### src/rtl/branch_resolve_unit.sv
// Branch resolve unit: queues fetch-stage predictions, resolves them against EXEC outcomes,
// feeds the predictor and issues redirect/flush on mispredicts. Optional stats via BRU_STATS_EN.
module branch_resolve_unit #(
    parameter int DEPTH        = 4,
    parameter int FLUSH_CYCLES = 3
) (
    input  logic        clk,
    input  logic        reset,
    input  logic        f_push,
    input  logic [31:0] f_pc,
    input  logic        f_pred_taken,
    input  logic [31:0] f_pred_addr,
    output logic        f_full,
    input  logic        x_valid,
    input  logic        x_is_branch,
    input  logic        x_taken,
    input  logic [31:0] x_target,
    output logic        fb_valid,
    output logic        fb_taken,
    output logic        redirect_valid,
    output logic [31:0] redirect_pc,
    output logic        flush,
    output logic        underflow_err,
    output logic [31:0] br_count,
    output logic [31:0] mp_count
);
    localparam int AW = $clog2(DEPTH);
    localparam int CW = AW + 1;
    localparam int FW = (FLUSH_CYCLES > 1) ? $clog2(FLUSH_CYCLES) : 1;

    typedef enum logic [0:0] {ST_RUN = 1'b0, ST_FLUSH = 1'b1} state_e;

    state_e        state_q, state_d;
    logic [FW-1:0] fcnt_q, fcnt_d;
    logic [AW-1:0] rd_q, rd_d, wr_q, wr_d;
    logic [CW-1:0] cnt_q, cnt_d;
    logic          fb_valid_q, fb_valid_d, fb_taken_q, fb_taken_d;
    logic          redirect_valid_q, redirect_valid_d;
    logic [31:0]   redirect_pc_q, redirect_pc_d;
    logic          underflow_q, underflow_d;

    logic [31:0]   pc_mem   [DEPTH];
    logic          pt_mem   [DEPTH];
    logic [31:0]   addr_mem [DEPTH];

    logic          full_s, run_s, pop_s, push_s, wr_en_s, mispredict_s;
    logic [31:0]   head_pc_s, head_addr_s, correct_pc_s;
    logic          head_taken_s;

    assign full_s       = (cnt_q == CW'(DEPTH));
    assign run_s        = (state_q == ST_RUN);
    assign pop_s        = run_s && x_valid && (cnt_q != {CW{1'b0}});
    // A pop in the same cycle frees a slot, so a full queue still accepts the push.
    assign push_s       = run_s && f_push && !redirect_valid_q && (!full_s || pop_s);
    assign head_pc_s    = pc_mem[rd_q];
    assign head_taken_s = pt_mem[rd_q];
    assign head_addr_s  = addr_mem[rd_q];
    assign mispredict_s = x_is_branch ? ((x_taken != head_taken_s) ||
                                         (x_taken && (x_target != head_addr_s)))
                                      : head_taken_s;
    assign correct_pc_s = (x_is_branch && x_taken) ? x_target : (head_pc_s + 32'd4);
    assign wr_en_s      = push_s && !(pop_s && mispredict_s);

    // Prediction storage; contents need no reset since pointers and count gate every read.
    always_ff @(posedge clk) begin
        if (wr_en_s) begin
            pc_mem[wr_q]   <= f_pc;
            pt_mem[wr_q]   <= f_pred_taken;
            addr_mem[wr_q] <= f_pred_addr;
        end
    end

    // Next-state: queue bookkeeping, resolve strobes and RUN/FLUSH sequencing.
    always_comb begin
        state_d          = state_q;
        fcnt_d           = fcnt_q;
        rd_d             = rd_q;
        wr_d             = wr_q;
        cnt_d            = cnt_q;
        fb_valid_d       = pop_s && x_is_branch;
        fb_taken_d       = pop_s && x_is_branch && x_taken;
        redirect_valid_d = 1'b0;
        redirect_pc_d    = redirect_pc_q;
        underflow_d      = underflow_q | (run_s && x_valid && (cnt_q == {CW{1'b0}}));
        case (state_q)
            ST_RUN: begin
                if (pop_s && mispredict_s) begin
                    redirect_valid_d = 1'b1;
                    redirect_pc_d    = correct_pc_s;
                    rd_d             = {AW{1'b0}};
                    wr_d             = {AW{1'b0}};
                    cnt_d            = {CW{1'b0}};
                    state_d          = ST_FLUSH;
                    fcnt_d           = FW'(FLUSH_CYCLES - 1);
                end else begin
                    rd_d  = rd_q + AW'(pop_s);
                    wr_d  = wr_q + AW'(push_s);
                    cnt_d = cnt_q + CW'(push_s) - CW'(pop_s);
                end
            end
            ST_FLUSH: begin
                if (fcnt_q == {FW{1'b0}}) begin
                    state_d = ST_RUN;
                end else begin
                    fcnt_d = fcnt_q - FW'(1'b1);
                end
            end
            default: begin
                state_d = ST_RUN;
            end
        endcase
    end

    // State and output registers.
    always_ff @(posedge clk or posedge reset) begin
        if (reset) begin
            state_q          <= ST_RUN;
            fcnt_q           <= {FW{1'b0}};
            rd_q             <= {AW{1'b0}};
            wr_q             <= {AW{1'b0}};
            cnt_q            <= {CW{1'b0}};
            fb_valid_q       <= 1'b0;
            fb_taken_q       <= 1'b0;
            redirect_valid_q <= 1'b0;
            redirect_pc_q    <= 32'h0;
            underflow_q      <= 1'b0;
        end else begin
            state_q          <= state_d;
            fcnt_q           <= fcnt_d;
            rd_q             <= rd_d;
            wr_q             <= wr_d;
            cnt_q            <= cnt_d;
            fb_valid_q       <= fb_valid_d;
            fb_taken_q       <= fb_taken_d;
            redirect_valid_q <= redirect_valid_d;
            redirect_pc_q    <= redirect_pc_d;
            underflow_q      <= underflow_d;
        end
    end

    assign f_full         = full_s;
    assign fb_valid       = fb_valid_q;
    assign fb_taken       = fb_taken_q;
    assign redirect_valid = redirect_valid_q;
    assign redirect_pc    = redirect_pc_q;
    assign flush          = (state_q == ST_FLUSH);
    assign underflow_err  = underflow_q;

`ifdef BRU_STATS_EN
    logic [31:0] br_cnt_q, mp_cnt_q;

    // Saturating resolve/mispredict counters, aligned with the feedback/redirect strobes.
    always_ff @(posedge clk or posedge reset) begin
        if (reset) begin
            br_cnt_q <= 32'h0;
            mp_cnt_q <= 32'h0;
        end else begin
            if (pop_s && x_is_branch && (br_cnt_q != 32'hFFFF_FFFF)) begin
                br_cnt_q <= br_cnt_q + 32'd1;
            end
            if (pop_s && mispredict_s && (mp_cnt_q != 32'hFFFF_FFFF)) begin
                mp_cnt_q <= mp_cnt_q + 32'd1;
            end
        end
    end

    assign br_count = br_cnt_q;
    assign mp_count = mp_cnt_q;
`else
    assign br_count = 32'h0;
    assign mp_count = 32'h0;
`endif
endmodule

### config.mk
export PLATFORM = ihp-sg13g2
export DESIGN_NAME = branch_resolve_unit
export DESIGN_NICKNAME = d
export VERILOG_FILES = /design/src/rtl/branch_resolve_unit.sv
export SDC_FILE = /design/constraint.sdc
export NUM_CORES = 1
export LEC_CHECK = 0
export BUFFER_PORTS_ARGS = -buffer_cell sg13g2_buf_4
export CORE_UTILIZATION = 60
export CTS_BUF_LIST = sg13g2_buf_8 sg13g2_buf_16
export CTS_CLUSTER_SIZE = 4
export DETAILED_ROUTE_END_ITERATION = 10
export GPL_TIMING_DRIVEN = 0
export MAX_ROUTING_LAYER = Metal4
export PLACE_DENSITY = 0.85
export SLEW_MARGIN = 10
export SYNTH_ARGS = -nofsm -noshare
export SYNTH_HDL_FRONTEND = slang
export SYNTH_SLANG_ARGS = --single-unit
export TNS_END_PERCENT = 100
### constraint.sdc
create_clock -name clk -period 4.1 [get_ports clk]
set_input_delay 0.41 -clock clk [delete_from_list [all_inputs] [get_ports clk]]
set_output_delay 0.41 -clock clk [all_outputs]
set_load 0.02 [all_outputs]
Word-level counts from Yosys, hierarchy flattened
Memory sizes are Yosys's and may differ from the RTL's.
Index checks and enable logic that the tools add are counted.
Storage, ports and cells
  register bits after elaboration: 46
  memory bits (writable): 260
  input port bits: 103
  logic and storage cells: 62
  memories: 3
Cells by class
  $add $sub $neg: 6
  eq/ne operators: 5
  mux-type cells: 14
  bitwise gates (word level): 2
  reduce and logical (&&, ||, !) cells: 22
Memory list
  addr_mem: depth 4, width 32, read ports 1, clocked after memory_dff 0, write ports 1, RTL line 44  | logic [31:0] addr_mem [DEPTH];
  pc_mem: depth 4, width 32, read ports 1, clocked after memory_dff 0, write ports 1, RTL line 42  | logic [31:0] pc_mem [DEPTH];
  pt_mem: depth 4, width 1, read ports 1, clocked after memory_dff 0, write ports 1, RTL line 43  | logic pt_mem [DEPTH];
Operators with widths (count)
  32-bit by 3-bit adder with 32-bit output (second input constant): 1
  32-bit two-way mux: 1
  32-bit != test: 1
  1-bit logical AND: 12
  2-bit two-way mux: 4
  1-bit two-way mux: 6
  2-bit by 1-bit adder with 2-bit output: 2
  2-bit case mux with 2 select lines: 1
  2-bit AND reduction: 2
  3-bit by 1-bit adder with 3-bit output: 1
  3-bit == test (second input constant): 1
  1-bit logical NOT: 3
  3-bit logical NOT: 1
  3-bit two-way mux: 1
  3-bit nonzero test: 1
  3-bit by 1-bit subtractor with 3-bit output: 1
  2-bit logical NOT: 1
  1-bit logical OR: 2
  2-bit by 1-bit != test with 1-bit output (second input constant): 1
  2-bit != test (second input constant): 1
  1-bit case mux with 2 select lines: 1
  2-bit by 1-bit subtractor with 2-bit output (second input constant): 1
  1-bit != test: 1
  1-bit inverter: 1
  1-bit OR: 1

Depth between registers and ports, before layout
Gate-level depths: netlist of the first run.
An unclocked memory read counts as a cell.
  word-level depth: 10
  mapped depth: 15
  depth with buffers taken out: 8

Worst setup path before layout of the first run
Ideal clock, no wire load.
  path kind: register -> register
  start: register rd_q[0]
  end: register redirect_pc_q[26], in the netlist redirect_pc[26]
  library setup time: 122 ps
  data arrival time: 1850 ps
  required time: 3978 ps
  path slack: 2128 ps
  cell stages (with the launch flop): 14
  cell sequence: dfrbpq_1 buf_8 buf_16 buf_16 mux4_1 nand4_1 nor4_2 and4_1 buf_8 nand3_1 buf_4 and3_1 or4_1 mux2_1
On the way
  word-level cells in the longest chain between the ends: 7
RTL lines
  from (decl): RTL line 35  | logic [AW-1:0] rd_q, rd_d, wr_q, wr_d;
  from (signal assigned): RTL line 119  | rd_q <= {AW{1'b0}};
  from (signal assigned): RTL line 130  | rd_q <= rd_d;
  parallel branches: the longest is 7 deep, another holds memory read 4 x 32 bit
  to (signal assigned): RTL line 136  | redirect_pc_q <= redirect_pc_d;
  to (decl): RTL line 39  | logic [31:0] redirect_pc_q, redirect_pc_d;
Parallel ways; which one is timed is not known.
A chain may end at the register's enable or synchronous reset.

Worst setup path after layout of the first run
  start: register rd_q[1]
  end: memory pc_mem[2][25]
On the way
  word-level cells in the longest chain between the ends: 10
RTL lines
  memory read 4 x 32 bit
  32-bit != test: RTL line 59  | (x_taken && (x_target != head_addr_s)))
  1-bit logical AND: RTL line 59
  1-bit logical OR: RTL line 58  | assign mispredict_s = x_is_branch ? ((x_taken != head_taken_s) ||
  1-bit two-way mux *: RTL line 58
  1-bit logical AND *: RTL line 62  | assign wr_en_s = push_s && !(pop_s && mispredict_s);
  1-bit logical NOT *: RTL line 62
  1-bit logical AND *: RTL line 62
  1-bit two-way mux *: RTL line 66  | if (wr_en_s) begin
  1-bit two-way mux (implied by the code) *: RTL line 67  | pc_mem[wr_q] <= f_pc;
  to (decl): RTL line 42
Every way passes the cells marked *; elsewhere a longest branch is shown, timed or not.

==> flow_metrics.py, run 1 <==
metrics = {
    "detailed_routing": {
        "dr_wl_metal4_um": 3090,
        "wl_metal2_um": 32400,
        "wl_per_cell_um": 35.1,
        "num_vias": 10400,
        "first_pass_iters": 5,
        "drtIter0Drc": 784,
        "drtAntennaViolNets": 0,
        "viasPerCell": 5.97,
        "totalWireLength_um": 61200,
        "metal3_length_um": 25700,
        "route.detailed.drc": 0,
    },
    "sta": {
        "hold_violations": 0,
        "period_share_pct": 95.7,
        "timing.slew.headroom_pct": 72.3,
        "fin_hold_ws_ns": 0.176,
        "drv_fanout": 1,
        "worst_pin_slew_ns": 0.694,
        "fin_crit_ns": 3.93,
        "finClkSkew_ns": 0.00867,
        "rsz0062_at_grt": "no",
        "fmax_ghz": 0.255,
        "tns_ns": 0,
        "setup_violations": 0,
        "maxSlewViolCount": 0,
        "setup_ws_ns": 0.175,
    },
    "synthesis": {
        "synth_cells": 1117,
        "avgSynthCellArea_um2": 24.3,
        "ys_types": 34,
        "ys_seq_area_share_pct": 55.3,
        "ys_ff_latch": 306,
        "synth_area_um2": 27100,
        "synthFlopType": "dfrbpq_1",
        "yosysWarnings": 1,
    },
    "finish": {
        "final_layout_size_suffix_gt1_share_pct": 16.8,
        "finalInstanceArea_um2": 36400,
        "layout.cells.most_common_list": "dfrbpq_1, mux2_1, tiehi",
        "num_antenna_cells": 0,
        "final_util_pct": 82.4,
        "syn_to_final_growth_pct": 34.0,
        "final_common_cell": "dfrbpq_1",
        "num-nets-final": 1844,
    },
    "clocking": {
        "postCtsHoldBufs": 0,
        "clk_latency_ns": 0.40,
        "cts_tree": "built",
        "cts_buffers": 94,
        "clock-sinks": 306,
        "cts_root_buf": "buf_8",
        "cts_buffer_depth": 3,
        "path_clk_slew_ns": 0.02,
        "htree_levels": 4,
    },
    "place": {
        "dp_hpwl_um": 45300,
        "place_ws_ns": -0.264,
        "place_congestion": 0.643,
        "dpl-instance-area_um2": 32000,
        "port_buffers": 139,
    },
    "power_and_ir_drop": {
        "p_leak_nw": 853,
        "internal_power_w": 0.0119,
        "p_sw_w": 0.00366,
        "pwr_density_cell_nw_per_um2": 428,
        "p_comb_share_pct": 27.5,
        "max-vdd-ir-drop_uv": 3300,
        "clkPwrFrac_pct": 29.8,
        "power_frac_seq_pct": 42.7,
        "switching_share_pct": 23.5,
    },
    "global_route": {
        "antenna_found_initial": 0,
        "first_global_vias": 11100,
        "grt_max_degree": 17,
        "grt_usage_pct": 18.1,
        "grt_pass1_wl_um": 90300,
        "gr-total-overflow": 0,
    },
    "setup_path": {
        "cp-end-kind": "flop",
        "worstSetupStartpointType": "flop",
        "critPathMaxFanout": 8,
        "worstPathArrival_ns": 4.20,
        "worstSetupPathType": "reg2reg",
        "required_ns": 4.37,
    },
    "floorplan": {
        "core_area_um2": 44100,
        "fp.dieH_um": 248,
        "fp.dieW_um": 248,
        "die_area_um2": 61300,
        "taps": 0,
        "initial_core_util_pct": 61.5,
        "io_pins": 205,
        "rows": 55,
    },
    "run_status": {
        "status": "finished, violations left",
        "violations": "max-fanout violations",
    },
    "job": {
        "maxCapViolations": 0,
    },
    "min_path": {
        "hold_class": "in2reg",
    },
}
==> synth_stat cells, types with 9 or more instances <==
library cell | number | area, um2
inv_1 | 20 | 109
nand2b_1 | 9 | 81.6
and2_1 | 16 | 145
nand4_1 | 11 | 120
buf_4 | 28 | 406
buf_1 | 85 | 617
dfrbpq_1 | 306 | 15000
mux2_1 | 293 | 5320
nor2_1 | 38 | 276
nand2_1 | 53 | 385
o21ai_1 | 35 | 318
buf_2 | 12 | 109
mux4_1 | 60 | 2290
nand3_1 | 18 | 163
xor2_1 | 21 | 305
xnor2_1 | 34 | 494
a21oi_1 | 22 | 200
==> flip-flops by register name, indices dropped and copies added, names as in the netlist <==
signal,flops
addr_mem,128
redirect_valid,1
redirect_pc,32
rd_q,2
fb_taken,1
flush,1
wr_q,2
fcnt_q,2
pc_mem,128
underflow_err,1
fb_valid,1
pt_mem,4
cnt_q,3
==> per-stage QoR <==
| stage | instances | power, W |
|---|---|---|
| 6_report | 1743 | 0.0156 |
| 5_1_grt | 1743 | 0.0161 |
| 4_1_cts | 1743 | 0.0155 |
| 3_3_place_gp | 1578 | 0.0105 |
| 2_1_floorplan | 1439 | 0.00951 |
| 3_5_place_dp | 1645 | 0.0108 |
==> final timing paths <==
check / start / end / slack (ns) / depth (start not counted)
worst max register to register: rd_q[1]$_DFFE_PP0N_ / pc_mem[2][25]$_DFFE_PP_ / 0.17 / 19
worst max-delay path: rd_q[1]$_DFFE_PP0N_ / pc_mem[2][25]$_DFFE_PP_ / 0.17 / 19
min in group asynchronous: reset / redirect_pc[16]$_DFFE_PP0P_ / 0.42 / 3
max in group asynchronous: reset / redirect_pc[30]$_DFFE_PP0P_ / 3.14 / 5
worst min-delay path: x_taken / fb_taken$_DFF_PP0_ / 0.18 / 2
worst min register to register: redirect_pc[28]$_DFFE_PP0P_ / redirect_pc[28]$_DFFE_PP0P_ / 0.29 / 2
==> kinds of logic (layout without fill, tap and decap cells) <==
family | count (synthesis) | after routing | share of synthesized area, %
buf+inv | 155 | 459 | 5.61
compound gates | 67 | 67 | 2.35
xor+xnor | 55 | 55 | 2.94
other cells | 2 | 324 | 0.0535
flops | 306 | 306 | 55.3
simple gates | 179 | 179 | 5.74
mux | 353 | 353 | 28.0
==> layout make-up <==
| cell class | instances | area (um2) |
|---|---|---|
| Fill cell | 1382 | 7750 |
| Inverter | 20 | 109 |
| Buffer | 135 | 1410 |
| Clock inverter | 1 | 7.26 |
| Tie cell | 324 | 2350 |
| Sequential cell | 306 | 15000 |
| Clock buffer | 97 | 4380 |
| Timing Repair Buffer | 206 | 2510 |
| Multi-Input combinational cell | 654 | 10600 |
==> power by group through the flow <==
stage / Clock, W / Sequential (W) / Combinational, W
2_1_floorplan: 0 / 0.00650 / 0.00301
3_3_place_gp: 0 / 0.00658 / 0.00392
3_5_place_dp: 0 / 0.00664 / 0.00415
4_1_cts: 0.00463 / 0.00665 / 0.00425
5_1_grt: 0.00475 / 0.00675 / 0.00455
6_report: 0.00463 / 0.00664 / 0.00428
==> per-layer routing <==
metal   vias to the layer above  GRT usage [%]  part of all wire, %
Metal1                     5189              -                    -
Metal2                     4908           32.9                   53
Metal3                      315           19.6                   42
Metal4                        0           1.32                  5.1
Metal5                        -              -                    0
==> critical path, cell delays in order (launching register included) <==
cell and delay (ns):
dfrbpq_1 0.19, buf_8 0.09, buf_4 0.09, buf_1 0.27, buf_8 0.16, buf_1 0.30
mux4_1 0.24, xor2_1 0.12, nor4_1 0.28, nand4_1 0.19, o21ai_1 0.13, buf_2 0.11
buf_1 0.16, and4_1 0.21, buf_1 0.10, buf_4 0.12, buf_1 0.32, buf_4 0.22
buf_1 0.27, mux2_1 0.23
==> timing repair <==
item | 4_1_cts | 5_1_grt
gates resized for setup | 3 | 1
endpoints found under the setup margin | 109 | 22
setup buffers | 0 | 0
pin swaps | 0 | 0
No activity file was read; power rests on OpenSTA's default activity.
==> inputs of run 2 (changes only) <==
Settings changed: CORE_UTILIZATION 60 to 62, PLACE_DENSITY 0.85 to 0.87.
==> run 2 against run 1 <==
Effect of this change: the run still ends with max-fanout violations unresolved; power is 0.38% higher; clock skew is 0.0012 ns lower; final area stayed put; sequential share of layout area stayed put; largest cell class unchanged; combinational power hardly changed; clock power hardly changed; highest routed layer unchanged; worst hold slack worse by 0.0025 ns.
==> flow_metrics.py, run 2 (same netlist as run 1, synthesis figures left out) <==
metrics = {
    "detailed_routing": {
        "num_vias": 10700,
        "route.detailed.drc": 0,
        "drtIter0Drc": 809,
        "totalWireLength_um": 62800,
        "viasPerCell": 6.15,
        "drtAntennaViolNets": 0,
        "first_pass_iters": 5,
        "wl_per_cell_um": 36.1,
    },
    "setup_path": {
        "worstPathArrival_ns": 4.09,
        "critPathMaxFanout": 8,
        "cp-end-kind": "flop",
        "required_ns": 4.37,
        "worstSetupStartpointType": "flop",
        "worstSetupPathType": "reg2reg",
    },
    "clocking": {
        "htree_levels": 4,
        "cts_tree": "built",
        "path_clk_slew_ns": 0.02,
        "cts_buffer_depth": 3,
        "clock-sinks": 306,
        "clk_latency_ns": 0.40,
        "cts_root_buf": "buf_8",
        "cts_buffers": 94,
    },
    "finish": {
        "multiInputGateArea_um2": 10600,
        "final_util_pct": 85.3,
        "final_common_cell": "dfrbpq_1",
        "layout.cells.most_common_list": "dfrbpq_1, mux2_1, tiehi",
        "num-nets-final": 1844,
        "num_antenna_cells": 0,
        "final_layout_size_suffix_gt1_share_pct": 16.8,
        "syn_to_final_growth_pct": 34.0,
        "fillerInstances": 1233,
        "seq_area_um2": 15000,
    },
    "job": {
        "maxCapViolations": 0,
    },
    "sta": {
        "timing.slew.headroom_pct": 69.8,
        "fin_crit_ns": 3.82,
        "finClkSkew_ns": 0.00743,
        "rsz0062_at_grt": "no",
        "worst_pin_slew_ns": 0.756,
        "period_share_pct": 93.1,
        "setup_violations": 0,
        "fmax_ghz": 0.262,
        "tns_ns": 0,
        "fin_hold_ws_ns": 0.173,
        "hold_violations": 0,
        "maxSlewViolCount": 0,
        "drv_fanout": 1,
    },
    "power_and_ir_drop": {
        "finalPower_w": 0.0156,
        "max-vdd-ir-drop_uv": 7090,
        "p_leak_nw": 769,
        "switching_share_pct": 23.8,
        "p_comb_share_pct": 27.6,
        "internal_power_w": 0.0119,
        "p_sw_w": 0.00372,
        "pwr_density_cell_nw_per_um2": 430,
        "power_frac_seq_pct": 42.7,
        "clkPwrFrac_pct": 29.7,
    },
    "floorplan": {
        "fp.dieH_um": 244,
        "rows": 54,
        "die_area_um2": 59600,
        "fp.dieW_um": 244,
        "io_pins": 205,
        "initial_core_util_pct": 63.6,
        "taps": 0,
        "core_area_um2": 42600,
    },
    "run_status": {
        "violations": "max-fanout violations",
        "status": "finished, violations left",
    },
    "global_route": {
        "antenna_found_initial": 0,
        "gr-total-overflow": 0,
        "first_global_vias": 11300,
        "grt_max_degree": 17,
        "grt_usage_pct": 19.1,
        "grt_pass1_wl_um": 91800,
    },
    "min_path": {
        "hold_class": "in2reg",
    },
    "place": {
        "dp_hpwl_um": 45400,
        "place_congestion": 0.592,
        "port_buffers": 139,
    },
}
run 2: cell counts in the layout (fill, tap and decap cells not counted):
No cell type changed its count.
run 2: metal layers:
metal | track usage, % | up-vias | routed length (um)
Metal4 | 1.83 | 0 | 4690
Metal2 | 35.6 | 5025 | 32500
Metal5 | - | - | 0
Metal3 | 19.8 | 501 | 25600
Metal1 | - | 5185 | -
run 2: power by group through the flow:
stage,Sequential (W),Clock (W),Combinational (W)
3_5_place_dp,0.00664,0,0.00415
5_1_grt,0.00676,0.00477,0.00458
6_report,0.00666,0.00465,0.00431
4_1_cts,0.00666,0.00464,0.00427
3_3_place_gp,0.00658,0,0.00391
2_1_floorplan,0.00650,0,0.00301
run 2: repair_timing:
action / 4_1_cts / 5_1_grt
pin swaps: 0 / 0
setup endpoints to repair: 110 / 134
hold buffers: 0 / 0
gates cloned: 0 / 0
gates resized for setup: 1 / 3
setup buffers: 0 / 0
run 2: final cells by class:
class / instances / area share, %
sequential: 306 / 41.2
multi-input combinational: 654 / 29.1
clock buffer: 97 / 12.0
timing repair buffer: 206 / 6.91
tie: 324 / 6.47
buffer: 135 / 3.88
inverter: 20 / 0.299
clock inverter: 1 / 0.0200
run 2: critical path, stage by stage, from the launching register on:
cell and delay [ns]:
dfrbpq_1 0.19, buf_8 0.09, buf_4 0.10, buf_1 0.29, buf_8 0.17, buf_1 0.30, mux4_1 0.22, nor2b_1 0.11
nor4_1 0.20, nand4_1 0.21, o21ai_1 0.13, buf_2 0.11, buf_1 0.16, and4_1 0.20, buf_1 0.08, buf_4 0.11
buf_1 0.29, buf_2 0.21, buf_1 0.27, mux2_1 0.24
run 2: final timing paths:
path	slack, ns	endpoint	depth (start not counted)	startpoint
setup / recovery	0.28	addr_mem[1][19]$_DFFE_PP_	19	rd_q[1]$_DFFE_PP0N_
hold / removal	0.17	fb_taken$_DFF_PP0_	2	x_taken
setup reg to reg	0.28	addr_mem[1][19]$_DFFE_PP_	19	rd_q[1]$_DFFE_PP0N_
hold reg to reg	0.29	redirect_pc[28]$_DFFE_PP0P_	2	redirect_pc[28]$_DFFE_PP0P_
max in group asynchronous	3.15	fb_taken$_DFF_PP0_	5	reset
min in group asynchronous	0.42	redirect_pc[16]$_DFFE_PP0P_	3	reset
run 2: metrics by stage:
stage | instances | instance area [um2] | setup slack [ns]
final | 1743 | 36400 | 0.283
after global routing | 1743 | 36400 | 0.0735
after CTS | 1743 | 36300 | 0.0826
after detailed placement | 1645 | 32000 | -0.0793
after global placement | 1578 | 31500 | 1.51
after floorplan | 1439 | 29500 | 2.13
==> inputs of run 3 (changes only) <==
Settings changed: CORE_UTILIZATION 62 to 32, PLACE_DENSITY 0.87 to 0.5, SETUP_SLACK_MARGIN set to 0.15, SKIP_LAST_GASP set to 1.
==> run 3 against run 2 <==
Effect of this change: non-clock buffer count down 1; via count decreased by 9.1%; fmax up 3.6%; utilization decreased by 42 points; first-iteration DRC count fell by 54%; the run still ends with max-fanout violations unresolved; clock skew hardly changed; wire length rose by 2.8%; register-to-register slack improved by 0.13 ns; critical path depth did not move; die area rose by 78%; largest power group unchanged.
==> flow_metrics.py, run 3 (same netlist as run 1, synthesis figures left out) <==
metrics = {
    "floorplan": {
        "initial_core_util_pct": 32.5,
        "fp.dieW_um": 326,
        "rows": 76,
        "io_pins": 205,
        "core_area_um2": 83400,
        "fp.dieH_um": 326,
        "die_area_um2": 106000,
        "taps": 0,
    },
    "setup_path": {
        "worstSetupPathType": "reg2reg",
        "r2r_setup_slack_ns": 0.42,
        "required_ns": 4.29,
        "cpPeakStageDelay_ns": 0.32,
        "reg2regPathDepth": 19,
        "critPathMaxFanout": 8,
        "worstSetupStartpointType": "flop",
        "cp-end-kind": "flop",
        "reg2reg_from": "rd_q[0]$_DFFE_PP0N_",
        "critPathBufInv": 12,
        "worstPathArrival_ns": 3.88,
        "cp_top_family": "buffers and inverters",
        "slowest_stage": "mux4_1",
        "crit_chain": "buf_8 > buf_16 > buf_2 > buf_16 > buf_2 > mux4_1 > xor2_1 > nor4_1 > nand4_1 > o21ai_1 > buf_2 > buf_1 > and4_1 > buf_1 > buf_4 > buf_2 > buf_4 > buf_1 > mux2_1",
        "crit_top_cell": "buf_2",
        "timing.rr.end": "addr_mem[0][23]$_DFFE_PP_",
    },
    "run_status": {
        "status": "finished, violations left",
        "violations": "max-fanout violations",
    },
    "finish": {
        "layout.cells.most_common_list": "dfrbpq_1, mux2_1, tiehi",
        "num-nets-final": 1843,
        "finalInstanceArea_um2": 36400,
        "num_antenna_cells": 0,
        "fin_cells": 1742,
        "fillerInstances": 4789,
        "final_common_cell": "dfrbpq_1",
        "syn_to_final_growth_pct": 34.1,
        "final_layout_size_suffix_gt1_share_pct": 17.2,
    },
    "clocking": {
        "cts_buffer_depth": 3,
        "clock-sinks": 306,
        "clk_latency_ns": 0.32,
        "htree_levels": 4,
        "cts_root_buf": "buf_16",
        "postCtsSetupBuffers": 0,
        "path_clk_slew_ns": 0.02,
        "postCtsHoldBufs": 0,
        "cts_buffers": 94,
        "cts_tree": "built",
    },
    "place": {
        "place_congestion": 0.609,
        "port_buffers": 139,
        "dp.cells": 1644,
        "dp_hpwl_um": 51100,
        "dpl-instance-area_um2": 32000,
    },
    "global_route": {
        "first_global_vias": 11000,
        "grt_max_degree": 17,
        "grt_usage_pct": 11.0,
        "gr-total-overflow": 0,
        "grt_pass1_wl_um": 92000,
        "antenna_found_initial": 0,
    },
    "detailed_routing": {
        "drtAntennaViolNets": 0,
        "metal3_length_um": 30100,
        "viasPerCell": 5.59,
        "totalWireLength_um": 64600,
        "first_pass_iters": 4,
        "dr_wl_metal4_um": 1280,
        "route.detailed.drc": 0,
        "num_vias": 9737,
        "wl_metal2_um": 33300,
        "wl_per_cell_um": 37.1,
        "drtIter0Drc": 370,
    },
    "sta": {
        "rsz0062_at_grt": "no",
        "setup_violations": 0,
        "tns_ns": 0,
        "hold_violations": 0,
        "drv_fanout": 1,
        "finClkSkew_ns": 0.00769,
        "worst_pin_slew_ns": 0.846,
        "fmax_ghz": 0.271,
        "maxSlewViolCount": 0,
        "fin_hold_ws_ns": 0.259,
        "timing.slew.headroom_pct": 66.3,
        "fin_crit_ns": 3.68,
        "period_share_pct": 89.9,
    },
    "power_and_ir_drop": {
        "p_comb_share_pct": 27.3,
        "max-vdd-ir-drop_uv": 7510,
        "internal_power_w": 0.0119,
        "pwr_density_cell_nw_per_um2": 426,
        "clkPwrFrac_pct": 30.1,
        "switching_share_pct": 23.1,
        "power_frac_seq_pct": 42.6,
        "finalPower_w": 0.0155,
        "p_sw_w": 0.00357,
        "p_leak_nw": 3250,
    },
    "min_path": {
        "min_to": "fb_taken$_DFF_PP0_",
        "hold_class": "in2reg",
        "worstHoldStart": "x_taken",
        "hold_path_depth": 2,
    },
    "job": {
        "maxCapViolations": 0,
    },
}
==> run 3: worst max-delay path by stage <==
stage / startpoint / endpoint / slack [ns] / cells past startpoint
after detailed placement: rd_q[0]$_DFFE_PP0N_ / pc_mem[0][30]$_DFFE_PP_ / -0.52 / 19
after global placement: rd_q[1]$_DFFE_PP0N_ / pc_mem[2][19]$_DFFE_PP_ / 1.38 / 14
after floorplan: rd_q[0]$_DFFE_PP0N_ / redirect_pc[26]$_DFFE_PP0P_ / 2.13 / 13
final: rd_q[0]$_DFFE_PP0N_ / addr_mem[0][23]$_DFFE_PP_ / 0.42 / 19
after CTS: rd_q[1]$_DFFE_PP0N_ / addr_mem[2][8]$_DFFE_PP_ / 0.19 / 19
after global routing: rd_q[0]$_DFFE_PP0N_ / pc_mem[0][19]$_DFFE_PP_ / 0.16 / 19
==> run 3: per-layer routing <==
metal	up-vias	share of wire (%)	track usage, %
Metal4	0	2.0	0.172
Metal2	4474	51	18.8
Metal3	90	47	13.4
Metal5	-	0	-
Metal1	5173	-	-
==> run 3: area by class of cell <==
| class | instances | area (um2) | area share [%] |
|---|---|---|---|
| multi-input combinational | 654 | 10600 | 29.1 |
| clock inverter | 1 | 7.26 | 0.0199 |
| inverter | 20 | 109 | 0.299 |
| sequential | 306 | 15000 | 41.2 |
| buffer | 135 | 1410 | 3.88 |
| timing repair buffer | 205 | 2520 | 6.92 |
| tie | 324 | 2350 | 6.46 |
| clock buffer | 97 | 4400 | 12.1 |
==> run 3: through the flow <==
step / util, % / setup slack, ns
after global placement: 37.7 / 1.38
after CTS: 43.6 / 0.185
final: 43.6 / 0.416
after floorplan: - / 2.13
after global routing: 43.6 / 0.159
after detailed placement: 38.3 / -0.520
==> run 3: power groups by stage <==
stage          combinational, W  clock, W  sequential, W
2_1_floorplan           0.00301         0        0.00650
3_3_place_gp            0.00408         0        0.00662
3_5_place_dp            0.00427         0        0.00664
4_1_cts                 0.00429   0.00470        0.00661
5_1_grt                 0.00460   0.00485        0.00672
6_report                0.00422   0.00467        0.00660
==> run 3: worst reg2reg max path, stage delays in order (launching register included) <==
cell and delay, ns:
dfrbpq_1 0.18, buf_8 0.09, buf_16 0.07, buf_2 0.28
buf_16 0.16, buf_2 0.25, mux4_1 0.32, xor2_1 0.11
nor4_1 0.27, nand4_1 0.16, o21ai_1 0.12, buf_2 0.11
buf_1 0.16, and4_1 0.19, buf_1 0.09, buf_4 0.12
buf_2 0.22, buf_4 0.18, buf_1 0.26, mux2_1 0.22
==> run 3: what timing repair did <==
item | in CTS | in global routing
setup endpoints to repair | 200 | 128
cloned | 0 | 0
gates resized for setup | 6 | 5
